[src/rtl/ex_hazard_ctrl_pkg.sv]
// Shared pipeline constants: forwarding select codes, hazard FSM states, drain length.
// Optional build macro EX_FORWARDING_EN is consumed by ex_hazard_ctrl.
package mips_pkg;

  localparam logic [1:0] FW_REGFILE = 2'b00;
  localparam logic [1:0] FW_MEMWB   = 2'b10;
  localparam logic [1:0] FW_EXMEM   = 2'b11;

  localparam int unsigned DRAIN_CYCLES = 3;
  localparam int unsigned REG_ZERO     = 0;

  typedef enum logic [1:0] {
    StRun    = 2'd0,
    StDrain  = 2'd1,
    StHalted = 2'd2
  } state_e;

endpackage

[src/rtl/ex_hazard_ctrl_if.sv]
// ID-stage request and hazard/forwarding response bundle of ex_hazard_ctrl.
// Macro EX_FORWARDING_EN does not affect this interface.
interface ex_hazard_ctrl_if #(
  parameter int unsigned NB_REG = 5
);
  logic              i_valid_id;
  logic [NB_REG-1:0] i_id_rs;
  logic [NB_REG-1:0] i_id_rt;
  logic              i_id_uses_rs;
  logic              i_id_uses_rt;
  logic [NB_REG-1:0] i_id_write_reg;
  logic              i_id_regWrite;
  logic              i_id_memRead;
  logic              i_halt;
  logic              o_stall;
  logic              o_bubble;
  logic [1:0]        o_fw_a;
  logic [1:0]        o_fw_b;
  logic              o_halted;
  logic [1:0]        o_state;

  modport master (
    output i_valid_id, i_id_rs, i_id_rt, i_id_uses_rs, i_id_uses_rt,
    output i_id_write_reg, i_id_regWrite, i_id_memRead, i_halt,
    input  o_stall, o_bubble, o_fw_a, o_fw_b, o_halted, o_state
  );

  modport slave (
    input  i_valid_id, i_id_rs, i_id_rt, i_id_uses_rs, i_id_uses_rt,
    input  i_id_write_reg, i_id_regWrite, i_id_memRead, i_halt,
    output o_stall, o_bubble, o_fw_a, o_fw_b, o_halted, o_state
  );

endinterface

[src/rtl/ex_hazard_ctrl_reg_match.sv]
// True when a shadow-pipeline slot will write the given source register.
// r0 never matches. Unaffected by EX_FORWARDING_EN.
module reg_match
  import mips_pkg::*;
#(
  parameter int unsigned NB_REG = 5
) (
  input  logic              i_valid,
  input  logic              i_reg_write,
  input  logic [NB_REG-1:0] i_dest,
  input  logic [NB_REG-1:0] i_src,
  output logic              o_match
);

  always_comb begin
    o_match = i_valid & i_reg_write & (i_dest == i_src) & (i_src != NB_REG'(REG_ZERO));
  end

endmodule

[src/rtl/ex_hazard_ctrl.sv]
// EX hazard unit: load-use/RAW stalls, EX operand forwarding selects and HALT drain FSM.
// Define EX_FORWARDING_EN to forward from EX/MEM and MEM/WB; otherwise RAW hazards stall.
module ex_hazard_ctrl
  import mips_pkg::*;
#(
  parameter int unsigned NB_REG = 5
) (
  input logic             clk,
  input logic             i_rst,
  ex_hazard_ctrl_if.slave bus
);

  typedef struct packed {
    logic              valid;
    logic [NB_REG-1:0] dest;
    logic              reg_write;
    logic              mem_read;
  } slot_t;

  slot_t      ex_q, mem_q, wb_q, ex_d;
  logic [1:0] fw_a_q, fw_a_d, fw_b_q, fw_b_d;
  state_e     state_q, state_d;
  logic [1:0] cnt_q, cnt_d;
  logic       stall, hazard;

  // hit[slot][operand]: slot 0 = EX, 1 = MEM; operand 0 = rs, 1 = rt
  slot_t [1:0]             cmp_slot;
  logic  [1:0][NB_REG-1:0] cmp_src;
  logic  [1:0][1:0]        hit;
  logic  [1:0]             uses;

  assign cmp_slot = {mem_q, ex_q};
  assign cmp_src  = {bus.i_id_rt, bus.i_id_rs};
  assign uses     = {bus.i_id_uses_rt, bus.i_id_uses_rs};

  for (genvar s = 0; s < 2; s++) begin : g_slot
    for (genvar o = 0; o < 2; o++) begin : g_op
      reg_match #(
        .NB_REG (NB_REG)
      ) u_match (
        .i_valid     (cmp_slot[s].valid),
        .i_reg_write (cmp_slot[s].reg_write),
        .i_dest      (cmp_slot[s].dest),
        .i_src       (cmp_src[o]),
        .o_match     (hit[s][o])
      );
    end
  end

  // WB writes land in the regfile before ID reads, so its slot never causes a hazard.
  logic unused_wb;
  assign unused_wb = ^wb_q;

  always_comb begin
    hazard = 1'b0;
`ifdef EX_FORWARDING_EN
    hazard = bus.i_valid_id & ex_q.mem_read & |(hit[0] & uses);
`else
    hazard = bus.i_valid_id & |((hit[0] | hit[1]) & uses);
`endif
  end

  always_comb begin
    state_d = state_q;
    cnt_d   = cnt_q;
    stall   = 1'b0;
    unique case (state_q)
      StRun: begin
        if (hazard) begin
          stall = 1'b1;
        end else if (bus.i_valid_id && bus.i_halt) begin
          state_d = StDrain;
          cnt_d   = '0;
        end
      end
      StDrain: begin
        stall = 1'b1;
        if (cnt_q == 2'(DRAIN_CYCLES - 1)) begin
          state_d = StHalted;
          cnt_d   = '0;
        end else begin
          cnt_d = cnt_q + 2'd1;
        end
      end
      StHalted: stall = 1'b1;
      default:  state_d = StRun;
    endcase
    if (i_rst) begin
      stall = 1'b0;
    end
  end

  always_comb begin
    ex_d.valid     = bus.i_valid_id & ~stall;
    ex_d.dest      = bus.i_id_write_reg;
    ex_d.reg_write = bus.i_id_regWrite;
    ex_d.mem_read  = bus.i_id_memRead;
    fw_a_d         = FW_REGFILE;
    fw_b_d         = FW_REGFILE;
`ifdef EX_FORWARDING_EN
    if (ex_d.valid && uses[0]) begin
      fw_a_d = hit[0][0] ? FW_EXMEM : (hit[1][0] ? FW_MEMWB : FW_REGFILE);
    end
    if (ex_d.valid && uses[1]) begin
      fw_b_d = hit[0][1] ? FW_EXMEM : (hit[1][1] ? FW_MEMWB : FW_REGFILE);
    end
`endif
  end

  always_ff @(posedge clk) begin
    if (i_rst) begin
      ex_q    <= '0;
      mem_q   <= '0;
      wb_q    <= '0;
      fw_a_q  <= FW_REGFILE;
      fw_b_q  <= FW_REGFILE;
      state_q <= StRun;
      cnt_q   <= '0;
    end else begin
      ex_q    <= ex_d;
      mem_q   <= ex_q;
      wb_q    <= mem_q;
      fw_a_q  <= fw_a_d;
      fw_b_q  <= fw_b_d;
      state_q <= state_d;
      cnt_q   <= cnt_d;
    end
  end

  always_comb begin
    bus.o_stall  = stall;
    bus.o_bubble = stall;
    bus.o_fw_a   = fw_a_q;
    bus.o_fw_b   = fw_b_q;
    bus.o_halted = (state_q == StHalted);
    bus.o_state  = state_q;
  end

endmodule

[src/flat_wrapper.sv]
// flat-port wrapper written by rule: the top's interface ports become plain ports
module ex_hazard_ctrl_flat import mips_pkg::*;
#(
  parameter int unsigned NB_REG = 5
)
  (clk, i_rst, bus_i_valid_id, bus_i_id_rs, bus_i_id_rt, bus_i_id_uses_rs, bus_i_id_uses_rt, bus_i_id_write_reg, bus_i_id_regWrite, bus_i_id_memRead, bus_i_halt, bus_o_stall, bus_o_bubble, bus_o_fw_a, bus_o_fw_b, bus_o_halted, bus_o_state);
  ex_hazard_ctrl_if #(.NB_REG(NB_REG)) bus_i ();
  input logic clk;
  input logic i_rst;
  input wire logic [$bits(bus_i.i_valid_id)-1:0] bus_i_valid_id;
  input wire logic [$bits(bus_i.i_id_rs)-1:0] bus_i_id_rs;
  input wire logic [$bits(bus_i.i_id_rt)-1:0] bus_i_id_rt;
  input wire logic [$bits(bus_i.i_id_uses_rs)-1:0] bus_i_id_uses_rs;
  input wire logic [$bits(bus_i.i_id_uses_rt)-1:0] bus_i_id_uses_rt;
  input wire logic [$bits(bus_i.i_id_write_reg)-1:0] bus_i_id_write_reg;
  input wire logic [$bits(bus_i.i_id_regWrite)-1:0] bus_i_id_regWrite;
  input wire logic [$bits(bus_i.i_id_memRead)-1:0] bus_i_id_memRead;
  input wire logic [$bits(bus_i.i_halt)-1:0] bus_i_halt;
  output wire logic [$bits(bus_i.o_stall)-1:0] bus_o_stall;
  output wire logic [$bits(bus_i.o_bubble)-1:0] bus_o_bubble;
  output wire logic [$bits(bus_i.o_fw_a)-1:0] bus_o_fw_a;
  output wire logic [$bits(bus_i.o_fw_b)-1:0] bus_o_fw_b;
  output wire logic [$bits(bus_i.o_halted)-1:0] bus_o_halted;
  output wire logic [$bits(bus_i.o_state)-1:0] bus_o_state;
  assign bus_i.i_valid_id = bus_i_valid_id;
  assign bus_i.i_id_rs = bus_i_id_rs;
  assign bus_i.i_id_rt = bus_i_id_rt;
  assign bus_i.i_id_uses_rs = bus_i_id_uses_rs;
  assign bus_i.i_id_uses_rt = bus_i_id_uses_rt;
  assign bus_i.i_id_write_reg = bus_i_id_write_reg;
  assign bus_i.i_id_regWrite = bus_i_id_regWrite;
  assign bus_i.i_id_memRead = bus_i_id_memRead;
  assign bus_i.i_halt = bus_i_halt;
  assign bus_o_stall = bus_i.o_stall;
  assign bus_o_bubble = bus_i.o_bubble;
  assign bus_o_fw_a = bus_i.o_fw_a;
  assign bus_o_fw_b = bus_i.o_fw_b;
  assign bus_o_halted = bus_i.o_halted;
  assign bus_o_state = bus_i.o_state;
  ex_hazard_ctrl #(.NB_REG(NB_REG)) u_core (.clk(clk), .i_rst(i_rst), .bus(bus_i));
endmodule
[config.mk]
export PLATFORM = asap7
export DESIGN_NAME = ex_hazard_ctrl_flat
export DESIGN_NICKNAME = d
export VERILOG_FILES = /design/src/rtl/ex_hazard_ctrl_pkg.sv /design/src/rtl/ex_hazard_ctrl_if.sv /design/src/rtl/ex_hazard_ctrl_reg_match.sv /design/src/rtl/ex_hazard_ctrl.sv /design/src/flat_wrapper.sv
export SDC_FILE = /design/constraint.sdc
export NUM_CORES = 1
export LEC_CHECK = 0
export ABC_AREA = 1
export BUFFER_PORTS_ARGS = -buffer_cell BUFx2_ASAP7_75t_R
export CAP_MARGIN = 20
export CORE_MARGIN = 0.75
export CORE_UTILIZATION = 50
export CORNER = BC
export DETAILED_ROUTE_END_ITERATION = 6
export PLACE_DENSITY = 0.77
export REMOVE_ABC_BUFFERS = 1
export SKIP_CTS_REPAIR_TIMING = 1
export SLEW_MARGIN = 20
export SYNTH_ARGS = -nofsm -noshare
export SYNTH_HDL_FRONTEND = slang
export SYNTH_SLANG_ARGS = --single-unit
[constraint.sdc]
# times in ps, capacitances in fF
create_clock -name clk -period 220 [get_ports clk]
set_input_delay 11 -clock clk [delete_from_list [all_inputs] [get_ports clk]]
set_output_delay 11 -clock clk [all_outputs]
set_load 2 [all_outputs]
Word level (Yosys, flattened, before mapping)
Index checks and enable logic that the tools add are counted.
{"block": "op_classes", "addsub": 1, "n_mul": 0, "div": 0, "magnitude_cmp": 0, "eq_ne": 10, "shifts": 0, "muxes": 11, "bitwise": 16, "reduce_logical": 9}
{"cell": "equality test 5 bit", "n": 4}
{"cell": "AND 1 bit", "n": 12}
{"cell": "two-way mux 2 bit", "n": 6}
{"cell": "nonzero test 5 bit", "n": 2}
{"cell": "case mux 2 bit (3 select lines)", "n": 1}
{"cell": "equality test 2 bit (second input constant)", "n": 2}
{"cell": "!= test 2 x 1 -> 1 bit (second input constant)", "n": 2}
{"cell": "case mux 2 bit (2 select lines)", "n": 1}
{"cell": "AND reduction 4 bit", "n": 1}
{"cell": "OR reduction 2 bit", "n": 2}
{"cell": "AND reduction 3 bit", "n": 1}
{"cell": "adder 2 x 1 -> 2 bit (second input constant)", "n": 1}
{"cell": "AND 2 bit", "n": 1}
{"cell": "equality test 2 x 1 -> 1 bit (second input constant)", "n": 1}
{"cell": "logical NOT 2 bit", "n": 1}
{"cell": "two-way mux 1 bit", "n": 2}
{"cell": "!= test 2 bit (second input constant)", "n": 1}
{"cell": "NOT 1 bit", "n": 2}
{"cell": "bitwise OR 2 bit", "n": 1}
{"cell": "case mux 1 bit (2 select lines)", "n": 1}
{"cell": "nonzero test 2 bit", "n": 1}
{"cell": "logical AND 1 bit", "n": 1}
{"block": "word_totals", "register_bits": 18, "latchBits": 0, "mem_bits_rw": 0, "rom_bits": 0, "input_bits": 23, "output_inout_bits": 9, "wordCells": 55, "n_memories": 0}

Longest topological paths before layout
Gate-level depths: netlist of run 1.
{"block": "depth", "ltp_word": 12, "mapped_depth": 10, "mapped_depth_nobuf": 9}

Modules after synthesis
A second synthesis of run 1 with hierarchy kept.
{"block": "unflattened", "cells_unflattened": 159, "hier_area_um2": 18.385}
{"mod": "ex_hazard_ctrl", "instances": 1, "cells_per_inst": 79, "area_per_inst_um2": 10.221, "seq_area_each_um2": 5.249}
{"mod": "reg_match", "instances": 4, "cells_per_inst": 20, "area_per_inst_um2": 2.041, "seq_area_each_um2": 0.000}

Least setup slack after synthesis of run 1
OpenSTA, ideal clock, no wires.
{"block": "synth_path", "path_type": "reg-to-output", "from": "register u_core.ex_q, in the netlist u_core.cmp_slot[3]", "to": "output bus_o_stall", "arrival_ps": 171.2, "t_required_ps": 209.0, "path_slack_ps": 37.8, "stages_incl_launch_ff": 9, "path_buffers": 1, "cell_sequence": "DFFHQNx1 -> XOR2x2 -> NAND2x1 -> NOR3x1 -> OAI21x1 -> AND2x4 -> NOR2x2 -> OA21x2 -> BUFx2"}
{"block": "synth_between", "elab_chain_cells": 10, "elab_cells_between_ends": 13, "classes_between": "eq/ne (2); mux (3); bitwise (7); reduce/logical (1)"}
{"item": "from (decl)", "line_no": "ex_hazard_ctrl.sv:20", "source": "slot_t ex_q, mem_q, wb_q, ex_d;"}
{"item": "from (signal assigned)", "line_no": "ex_hazard_ctrl.sv:112", "source": "ex_q <= '0;"}
{"item": "from (signal assigned)", "line_no": "ex_hazard_ctrl.sv:120", "source": "ex_q <= ex_d;"}
{"item": "equality test 5 bit", "line_no": "ex_hazard_ctrl_reg_match.sv:16", "source": "o_match = i_valid & i_reg_write & (i_dest == i_src) & (i_src != NB_REG'(REG_ZERO));"}
{"item": "AND 1 bit (2 in series)", "line_no": "ex_hazard_ctrl_reg_match.sv:16"}
{"item": "bitwise OR 2 bit *", "line_no": "ex_hazard_ctrl.sv:59", "source": "hazard = bus.i_valid_id & |((hit[0] | hit[1]) & uses);"}
{"item": "AND 2 bit *", "line_no": "ex_hazard_ctrl.sv:59"}
{"item": "OR reduction 2 bit *", "line_no": "ex_hazard_ctrl.sv:59"}
{"item": "AND 1 bit *", "line_no": "ex_hazard_ctrl.sv:59"}
{"item": "two-way mux 1 bit *", "line_no": "ex_hazard_ctrl.sv:69", "source": "if (hazard) begin"}
{"item": "case mux 1 bit (2 select lines) *", "line_no": "ex_hazard_ctrl.sv:67", "source": "unique case (state_q)"}
{"item": "two-way mux 1 bit *", "line_no": "ex_hazard_ctrl.sv:88", "source": "if (i_rst) begin"}
{"item": "to (decl)", "line_no": "flat_wrapper.sv:19", "source": "output wire logic [$bits(bus_i.o_stall)-1:0] bus_o_stall;"}
Mark *: on every way between the ends. The rest lies on a longest branch, timed or not.

Worst setup path in the final report of run 1
{"block": "layout_path", "from": "register u_core.ex_q, in the netlist u_core.cmp_slot[2]", "to": "output bus_o_stall"}
Same word-level chain as after synthesis.

==> results of run 1 <==
## Yosys cell counts, drive strengths merged (3+ instances only)
library cell / n / area (um2)
AOI21: 4 / 0.467
XOR2: 16 / 2.57
INV: 5 / 0.219
NOR3: 4 / 0.642
AND2: 10 / 0.933
BUF: 6 / 0.437
NOR2: 16 / 1.46
OA21: 4 / 0.408
DFFHQN: 18 / 5.25
OR2: 3 / 0.292
NAND2: 18 / 1.63
## area by class of cell
| class | instances | area share |
|---|---|---|
| Timing Repair Buffer | 40 | 0.148 |
| Sequential cell | 18 | 0.266 |
| Clock buffer | 4 | 0.0169 |
| Tie cell | 4 | 0.00880 |
| Multi-Input combinational cell | 86 | 0.491 |
| Inverter | 5 | 0.0110 |
| Tap cell | 40 | 0.0587 |
## flip-flops by register name, indices dropped and copies added, names as in the netlist
signal	flops
u_core.cnt_q	2
u_core.cmp_slot	14
u_core.bus.o_state	2
## tightest hold or removal path, stage by stage
cell and delay [ps]:
BUFx2 13, NAND2x1 10, NOR3x1 11
## logic make-up (layout without fill, tap and decap cells)
group	Yosys count	count (layout)
buffers and inverters	11	49
AND/OR/NAND/NOR	56	56
XOR/XNOR	18	18
AO/OA/AOI/OAI	12	12
other	1	4
flip-flops	18	18
## through the flow
stage          TNS [ps]  cells  cell area (um2)  utilization
5_1_grt           -18.4    197             19.9        0.662
6_report         -0.207    197             19.9        0.662
4_1_cts           -13.3    183             18.8        0.626
3_3_place_gp          0    179             18.5        0.615
3_5_place_dp          0    179             18.5        0.615
2_1_floorplan         0    113             15.4            -
## worst min-delay path by stage
stage	startpoint	end	slack, ps	depth (start not counted)
global route	bus_i_valid_id	u_core.cmp_slot[7]	-0.1	3
CTS	bus_i_id_write_reg[3]	u_core.cmp_slot[5]	-13	2
detailed placement	bus_i_id_regWrite	u_core.cmp_slot[1]	25	2
global placement	bus_i_id_regWrite	u_core.cmp_slot[1]	25	2
finish	bus_i_valid_id	u_core.cmp_slot[7]	-0.6	3
floorplan	i_rst	u_core.bus.o_state[0]	6	1
## power by group
group	internal (mW)	total [mW]	switching [mW]	leakage, nW
sequential	0.131	0.139	0.00756	2.99
clock	0.0294	0.0672	0.0377	0.217
combinational	0.0459	0.0843	0.0384	9.67
## per-layer routing
metal  track usage  share of wire  vias to the layer above
M3           0.137           0.54                       39
M1               -              -                      432
M4          0.0218          0.074                       14
M5          0.0270          0.033                        0
M6               0              0                        0
M2           0.116           0.35                      499
M7               0              0                        -
==> results.txt, run 1 <==
outcome -> finished with violations
failing checks -> hold timing, setup timing
Die ar. -> 50.5 um2
# port buffers -> 26
Nets -> 181
reg2reg end -> u_core.bus.o_state[0]
CP startpoint -> u_core.cmp_slot[2]
gr ovfl total -> 0
delay-heaviest family, CP -> flip-flops
worst hold-check path type -> in -> reg
vias in the first global route -> 1046
Die Wd -> 7.10 um
die height -> 7.10 um
Worst Path Max Fanout -> 3
Worst setup EP type -> primary output
Syn Area/Cell -> 0.135 um2
min cycle time layout -> 220 ps
Root Buffer -> BUFx2
Placeable Area -> 30.0 um2
critical path's slowest cell -> DFFHQNx1
launch point of the worst reg-to-reg path -> u_core.cmp_slot[5]
Syn Inst Count -> 116
Final Cycle Share -> 1.00
WP data required -> 209 ps
critical path class -> reg -> out
Power Dens Cells -> 14600 mW/mm2
WP buf/inv -> 1
synth unique cells -> 23
Max Fclk -> 4.54 GHz
crit path DAT -> 209 ps
H-Tree Depth -> 1
CP Cell Sequence -> XOR2x2, NAND2x1, NOR3x1, OAI21x1, AND2x4, NOR2x2, OA21x2, BUFx2
sequential fraction of the synthesis area -> 0.334
Clk Latency, worst-skew pair -> 33 ps
Worst Tran Pin Value -> 49.0 ps
worst stage delay on the critical path -> 51 ps
hold_ws -> -0.612 ps
M3 wire length -> 130 um
Seq. cell area -> 5.28 um2
vias -> 984
initial core utilization -> 0.523
area of the multi-input gates -> 9.75 um2
final setup fails -> 2
async set-or-reset flop fraction in the synthesized netlist -> 0
Synth Flop Type -> DFFHQNx1
total power -> 290 uW
area grow syn2layout -> 26.6%
largest family of logic cells by synthesized area -> simple AND/OR/NAND/NOR gates
CTS tree -> done
Worst Skew -> 2.28 ps
share of layout cells above drive strength 1 -> 0.522
XOR/XNOR Fraction of Synth Area -> 0.186
R2R setup slack -> 47 ps
max-slew violations -> 0
pre-CTS setup slack -> 32.4 ps
fraction of the mapped netlist area in adder cells -> 0
Clock Pin Slew Worst Setup and Hold Paths -> 23 ps
max_cap viols -> 0
via density per instance -> 4.99
Setup WS post-layout -> -0.110 ps
RSZ-0062 raised after global routing -> true
Final ANT Viol Nets -> 0
WL/cell -> 1.23 um
worst relative slew slack -> 0.847
most frequent cells in the layout -> BUFx2, NAND2x1, XOR2x2, DFFHQNx1, NOR2x1
filler instances -> 171
total track usage -> 0.0622
detailed placement HPWL -> 205 um
CP Capture Point -> bus_o_stall
Clock Tree Buf Depth -> 2
DR iter-0 viols -> 6
Compound-Gate Fraction of Synth Area -> 0.0817
M2 WL -> 85 um
# IOs -> 32
final hold vios -> 1
final wirelength -> 242 um
crit start category -> flip-flop
FP Rows -> 20
DR WL M4 -> 18 um
pin count of the biggest net entering global routing -> 12
synthesized area -> 15.7 um2
Peak supply drop -> 6.14 mV
Stages on worst setup path -> 8
Final GP Congestion -> 0.468
DRC violations left -> 0
FF+latch count, synth -> 18
R2R cell count -> 10
commonest non-fill, non-tap cell in the layout -> BUFx2
Static Leak -> 12.9 nW
post-synthesis simple-gate area fraction -> 0.354
yosys warns -> 1
ant diodes -> 0
clock sinks -> 18
drt first pass iters -> 2
TritonCTS Buffers -> 3
first-pass GRT wire length -> 397 um
No activity file was read; power rests on OpenSTA's default activity.
==> inputs of run 2 (changes only) <==
--- a/config.mk
+++ b/config.mk
@@ -13,7 +13,6 @@
 export CORNER = BC
 export DETAILED_ROUTE_END_ITERATION = 6
 export PLACE_DENSITY = 0.77
-export REMOVE_ABC_BUFFERS = 1
 export SKIP_CTS_REPAIR_TIMING = 1
 export SLEW_MARGIN = 20
 export SYNTH_ARGS = -nofsm -noshare
==> run 2 against run 1 <==
- the flow now finishes without violations
- sequential power hardly changed
- sequential cell count did not move
- core utilization increased by 1.6 points
- die area unchanged
- combinational power up 2%
==> results.txt, run 2 (synthesis results as in run 1) <==
Worst Skew -> 1.70 ps (-0.576 ps)
# IOs -> 32 (unchanged)
CP startpoint -> u_core.cmp_slot[3]
max_cap viols -> 0 (unchanged)
crit start category -> flip-flop
Final Cycle Share -> 0.979 (-0.0220)
TritonCTS Buffers -> 3 (unchanged)
Power Dens Cells -> 14300 mW/mm2 (-1.9%)
Static Leak -> 13.6 nW (+5.4%)
CTS tree -> done
Core Util, Final -> 0.678 (+0.0160)
Max Fclk -> 4.65 GHz (+2.2%)
max-slew violations -> 0 (unchanged)
WL/cell -> 1.17 um (-4.5%)
Clock Tree Buf Depth -> 2 (unchanged)
via density per instance -> 5.21 (+4.4%)
clock sinks -> 18 (unchanged)
area grow syn2layout -> 29.6%
filler instances -> 172 (+0.58%)
Final ANT Viol Nets -> 0 (unchanged)
pre-CTS setup slack -> 33.0 ps (+0.612 ps)
most frequent cells in the layout -> BUFx2, NAND2x1, XOR2x2
drt first pass iters -> 2 (unchanged)
Placeable Area -> 30.0 um2 (unchanged)
die height -> 7.10 um (unchanged)
Worst Tran Pin Value -> 50.4 ps (+1.36 ps)
placed cell count -> 179 (unchanged)
DRC violations left -> 0 (unchanged)
dpl cell area -> 18.5 um2 (unchanged)
final wirelength -> 237 um (-2.1%)
flip-flop count of the largest register after layout -> 14 (unchanged)
Peak supply drop -> 5.71 mV (-6.9%)
worst hold start -> bus_i_id_write_reg[1]
worst relative slew slack -> 0.843 (-0.00426)
vias -> 1053 (+7.0%)
WP data required -> 209 ps (about the same)
pin count of the biggest net entering global routing -> 12 (unchanged)
Die ar. -> 50.5 um2 (unchanged)
Nets -> 186 (+2.8%)
DR iter-0 viols -> 3 (-3)
Worst Path Max Fanout -> 4 (+1)
final instance area -> 20.4 um2 (+2.4%)
worst hold-check path type -> in -> reg
Clk Latency, worst-skew pair -> 32 ps (about the same)
detailed placement HPWL -> 203 um (-0.78%)
Clock Pin Slew Worst Setup and Hold Paths -> 21 ps (about the same)
launch point of the worst reg-to-reg path -> u_core.cmp_slot[3]
commonest non-fill, non-tap cell in the layout -> BUFx2
min cycle time layout -> 215 ps (-4.83 ps)
gr ovfl total -> 0 (unchanged)
ant diodes -> 0 (unchanged)
critical path class -> reg -> out
final hold vios -> 0 (-1)
# port buffers -> 26 (unchanged)
FP Rows -> 20 (unchanged)
Final Non-Filler Cells -> 202 (+2.5%)
Setup WS post-layout -> 4.72 ps (+4.83 ps)
crit path DAT -> 204 ps (-5 ps)
H-Tree Depth -> 1 (unchanged)
Final GP Congestion -> 0.508 (+8.4%)
Die Wd -> 7.10 um (unchanged)
outcome -> complete, no violations
total track usage -> 0.0626 (+0.000479)
final setup fails -> 0 (-2)
Setup TNS -> 0 ps (+0.207 ps)
RSZ-0062 raised after global routing -> true
initial core utilization -> 0.523 (unchanged)
vias in the first global route -> 1024 (-2.1%)
share of layout cells above drive strength 1 -> 0.543 (+0.0209)
Worst setup EP type -> primary output
first-pass GRT wire length -> 395 um (-0.50%)
Root Buffer -> BUFx2
[run 2: cell count changes in the layout (fill, tap and decap cells not counted), sizes merged]
cell / change
BUF: +5
[run 2: where the power goes]
group / total (mW) / internal [mW] / switching [mW]
clock: 0.0666 / 0.0294 / 0.0372
combinational: 0.0861 / 0.0473 / 0.0387
sequential: 0.139 / 0.131 / 0.00758
[run 2: path summary, 6_finish.rpt]
| path | to | slack, ps | cells after the start |
|---|---|---|---|
| setup / recovery | bus_o_bubble | 5 | 8 |
| hold reg to reg | u_core.cmp_slot[15] | 38 | 1 |
| setup reg to reg | u_core.bus.o_state[0] | 49 | 8 |
| hold / removal | u_core.cmp_slot[3] | 2 | 3 |
[run 2: layout make-up]
cell class	instances	area (um2)	share of cell area
inverter	5	0.219	0.0107
tie	4	0.175	0.00860
multi-input combinational	86	9.75	0.479
timing repair buffer	45	3.41	0.168
tap	40	1.17	0.0573
clock buffer	4	0.335	0.0165
sequential	18	5.29	0.260
[run 2: worst max-delay path: stages (launching register included)]
cell,delay [ps]
DFFHQNx2,53
XOR2x2,25
NAND2x1,11
NOR3x1,10
OAI21x1,14
AND2x4,18
NOR2x2,7
OA21x2,19
BUFx3,14
[run 2: metal layers]
layer	vias up	GRT usage	wire length, um
M1	442	-	-
M2	536	0.120	82
M3	48	0.130	126
M4	27	0.0160	13
M5	0	0.0400	15
M6	0	0	0
M7	-	0	0
[run 2: per-stage QoR]
| step | total power [mW] | hold slack (ps) |
|---|---|---|
| floorplan | 0.205 | 13.2 |
| global placement | 0.221 | 24.7 |
| global route | 0.303 | 0.356 |
| detailed placement | 0.223 | 24.8 |
| finish | 0.292 | 2.25 |
| CTS | 0.286 | -13.3 |
==> inputs of run 3 (changes only) <==
--- a/config.mk
+++ b/config.mk
@@ -12,6 +12,7 @@
 export CORE_UTILIZATION = 50
 export CORNER = BC
 export DETAILED_ROUTE_END_ITERATION = 6
+export MAX_ROUTING_LAYER = M5
 export PLACE_DENSITY = 0.77
 export SKIP_CTS_REPAIR_TIMING = 1
 export SLEW_MARGIN = 20
==> run 3 against run 2 <==
- cell count is 0.99% lower
- register-to-register slack worse by 3 ps
- core utilization is 0.53 points lower
- critical endpoint unchanged
- routed wire length is 5.5% lower
- fmax is 1.4% lower
- power is 0.26% lower
- sequential cell count stayed put
- clock power hardly changed
- clock skew is 0.37 ps higher
- highest routed layer unchanged
- global-route usage is 1.3 points higher
- critical path depth is 2 higher
==> results.txt, run 3 (synthesis results as in run 1) <==
worst hold start -> bus_i_id_write_reg[3]
Die ar. -> 50.5 um2 (unchanged)
critical path's slowest cell -> DFFHQNx2
final wirelength -> 224 um (-5.5%)
gr ovfl total -> 0 (unchanged)
H-Tree Depth -> 1 (unchanged)
pre-CTS setup slack -> 32.8 ps (-0.217 ps)
Placeable Area -> 30.0 um2 (unchanged)
share of layout cells above drive strength 1 -> 0.538 (-0.00571)
Static Leak -> 13.4 nW (-1.5%)
vias in the first global route -> 1010 (-1.4%)
Worst Skew -> 2.07 ps (+0.373 ps)
Max Fclk -> 4.58 GHz (-1.4%)
CP most frequent cell -> NAND2x1
pin count of the biggest net entering global routing -> 12 (unchanged)
CP startpoint -> u_core.cmp_slot[3]
Setup TNS -> 0 ps (unchanged)
WP data required -> 209 ps (about the same)
CP Cell Sequence -> NAND2x1, NAND2x1, NOR2x1, NAND2x1, NOR2x1, OAI21x1, AND2x4, NOR2x2, OA21x2, BUFx3
Die Wd -> 7.10 um (unchanged)
Clk Latency, worst-skew pair -> 32 ps (about the same)
worst stage delay on the critical path -> 51 ps (-2 ps)
# IOs -> 32 (unchanged)
ant diodes -> 0 (unchanged)
Final Non-Filler Cells -> 200 (-0.99%)
Power Dens Cells -> 14400 mW/mm2 (+0.53%)
DR iter-0 viols -> 8 (+5)
Worst Tran Pin Value -> 49.3 ps (-1.04 ps)
total track usage -> 0.0755 (+0.0128)
initial core utilization -> 0.523 (unchanged)
crit path DAT -> 207 ps (+3 ps)
Final Cycle Share -> 0.992 (+0.0136)
Nets -> 184 (-1.1%)
placed cell count -> 179 (unchanged)
clock sinks -> 18 (unchanged)
min cycle time layout -> 218 ps (+2.98 ps)
flip-flop count of the largest register after layout -> 14 (unchanged)
Clock Tree Buf Depth -> 2 (unchanged)
detailed placement HPWL -> 203 um (-0.39%)
launch point of the worst reg-to-reg path -> u_core.cmp_slot[3]
FP Rows -> 20 (unchanged)
Clock Pin Slew Worst Setup and Hold Paths -> 22 ps (about the same)
worst relative slew slack -> 0.846 (+0.00324)
drt first pass iters -> 2 (unchanged)
DRC violations left -> 0 (unchanged)
TritonCTS Buffers -> 3 (unchanged)
Worst Path Max Fanout -> 4 (unchanged)
WL/cell -> 1.12 um (-4.5%)
die height -> 7.10 um (unchanged)
# port buffers -> 26 (unchanged)
Peak supply drop -> 6.39 mV (+12%)
RSZ-0062 raised after global routing -> true
max-slew violations -> 0 (unchanged)
outcome -> complete, no violations
delay-heaviest family, CP -> simple AND/OR/NAND/NOR gates
max_cap viols -> 0 (unchanged)
first-pass GRT wire length -> 380 um (-3.8%)
Root Buffer -> BUFx2
WP buf/inv -> 1 (unchanged)
crit start category -> flip-flop
most frequent cells in the layout -> BUFx2, NAND2x1, XOR2x2
via density per instance -> 5.03 (-3.6%)
Final GP Congestion -> 0.473 (-6.8%)
vias -> 1005 (-4.6%)
Setup WS post-layout -> 1.74 ps (-2.98 ps)
final setup fails -> 0 (unchanged)
Worst setup EP type -> primary output
CTS tree -> done
area grow syn2layout -> 28.6%
critical path class -> reg -> out
Final ANT Viol Nets -> 0 (unchanged)
final hold vios -> 0 (unchanged)
commonest non-fill, non-tap cell in the layout -> BUFx2
worst hold-check path type -> in -> reg
## run 3: final timing paths
check                           to  slack [ps]  depth (start not counted)
min reg2reg    u_core.cmp_slot[15]          38                          1
max                   bus_o_bubble           2                         10
min             u_core.cmp_slot[5]           1                          3
max reg2reg  u_core.bus.o_state[0]          46                         10
## run 3: per-stage QoR
stage           util  power (mW)  hold slack [ps]  cell area (um2)
5_1_grt        0.672       0.300            0.655             20.2
3_5_place_dp   0.615       0.223             24.8             18.5
6_report       0.672       0.291             1.36             20.2
3_3_place_gp   0.615       0.221             24.7             18.5
2_1_floorplan      -       0.205             13.2             15.8
4_1_cts        0.626       0.286            -12.9             18.8
## run 3: power breakdown
group	switching (mW)	total, mW	internal [mW]
sequential	0.00755	0.139	0.131
combinational	0.0384	0.0855	0.0470
clock	0.0371	0.0665	0.0294
total	0.0830	0.291	0.208
## run 3: cell type report
cell class | count | area (um2)
Fill cell | 163 | 9.84
Tie cell | 4 | 0.175
Inverter | 5 | 0.219
Sequential cell | 18 | 5.29
Multi-Input combinational cell | 86 | 9.75
Tap cell | 40 | 1.17
Timing Repair Buffer | 43 | 3.25
Clock buffer | 4 | 0.335
## run 3: worst min-delay path, stage by stage
cell and delay [ps]:
BUFx2 10, BUFx2 12, AND2x2 13
## run 3: layer usage
layer / vias to the layer above / wire, um / global-route usage
M7: - / 0 / -
M1: 437 / - / -
M2: 499 / 81 / 0.119
M6: 0 / 0 / -
M3: 46 / 118 / 0.123
M4: 23 / 10 / 0.0118
M5: 0 / 14 / 0.0278
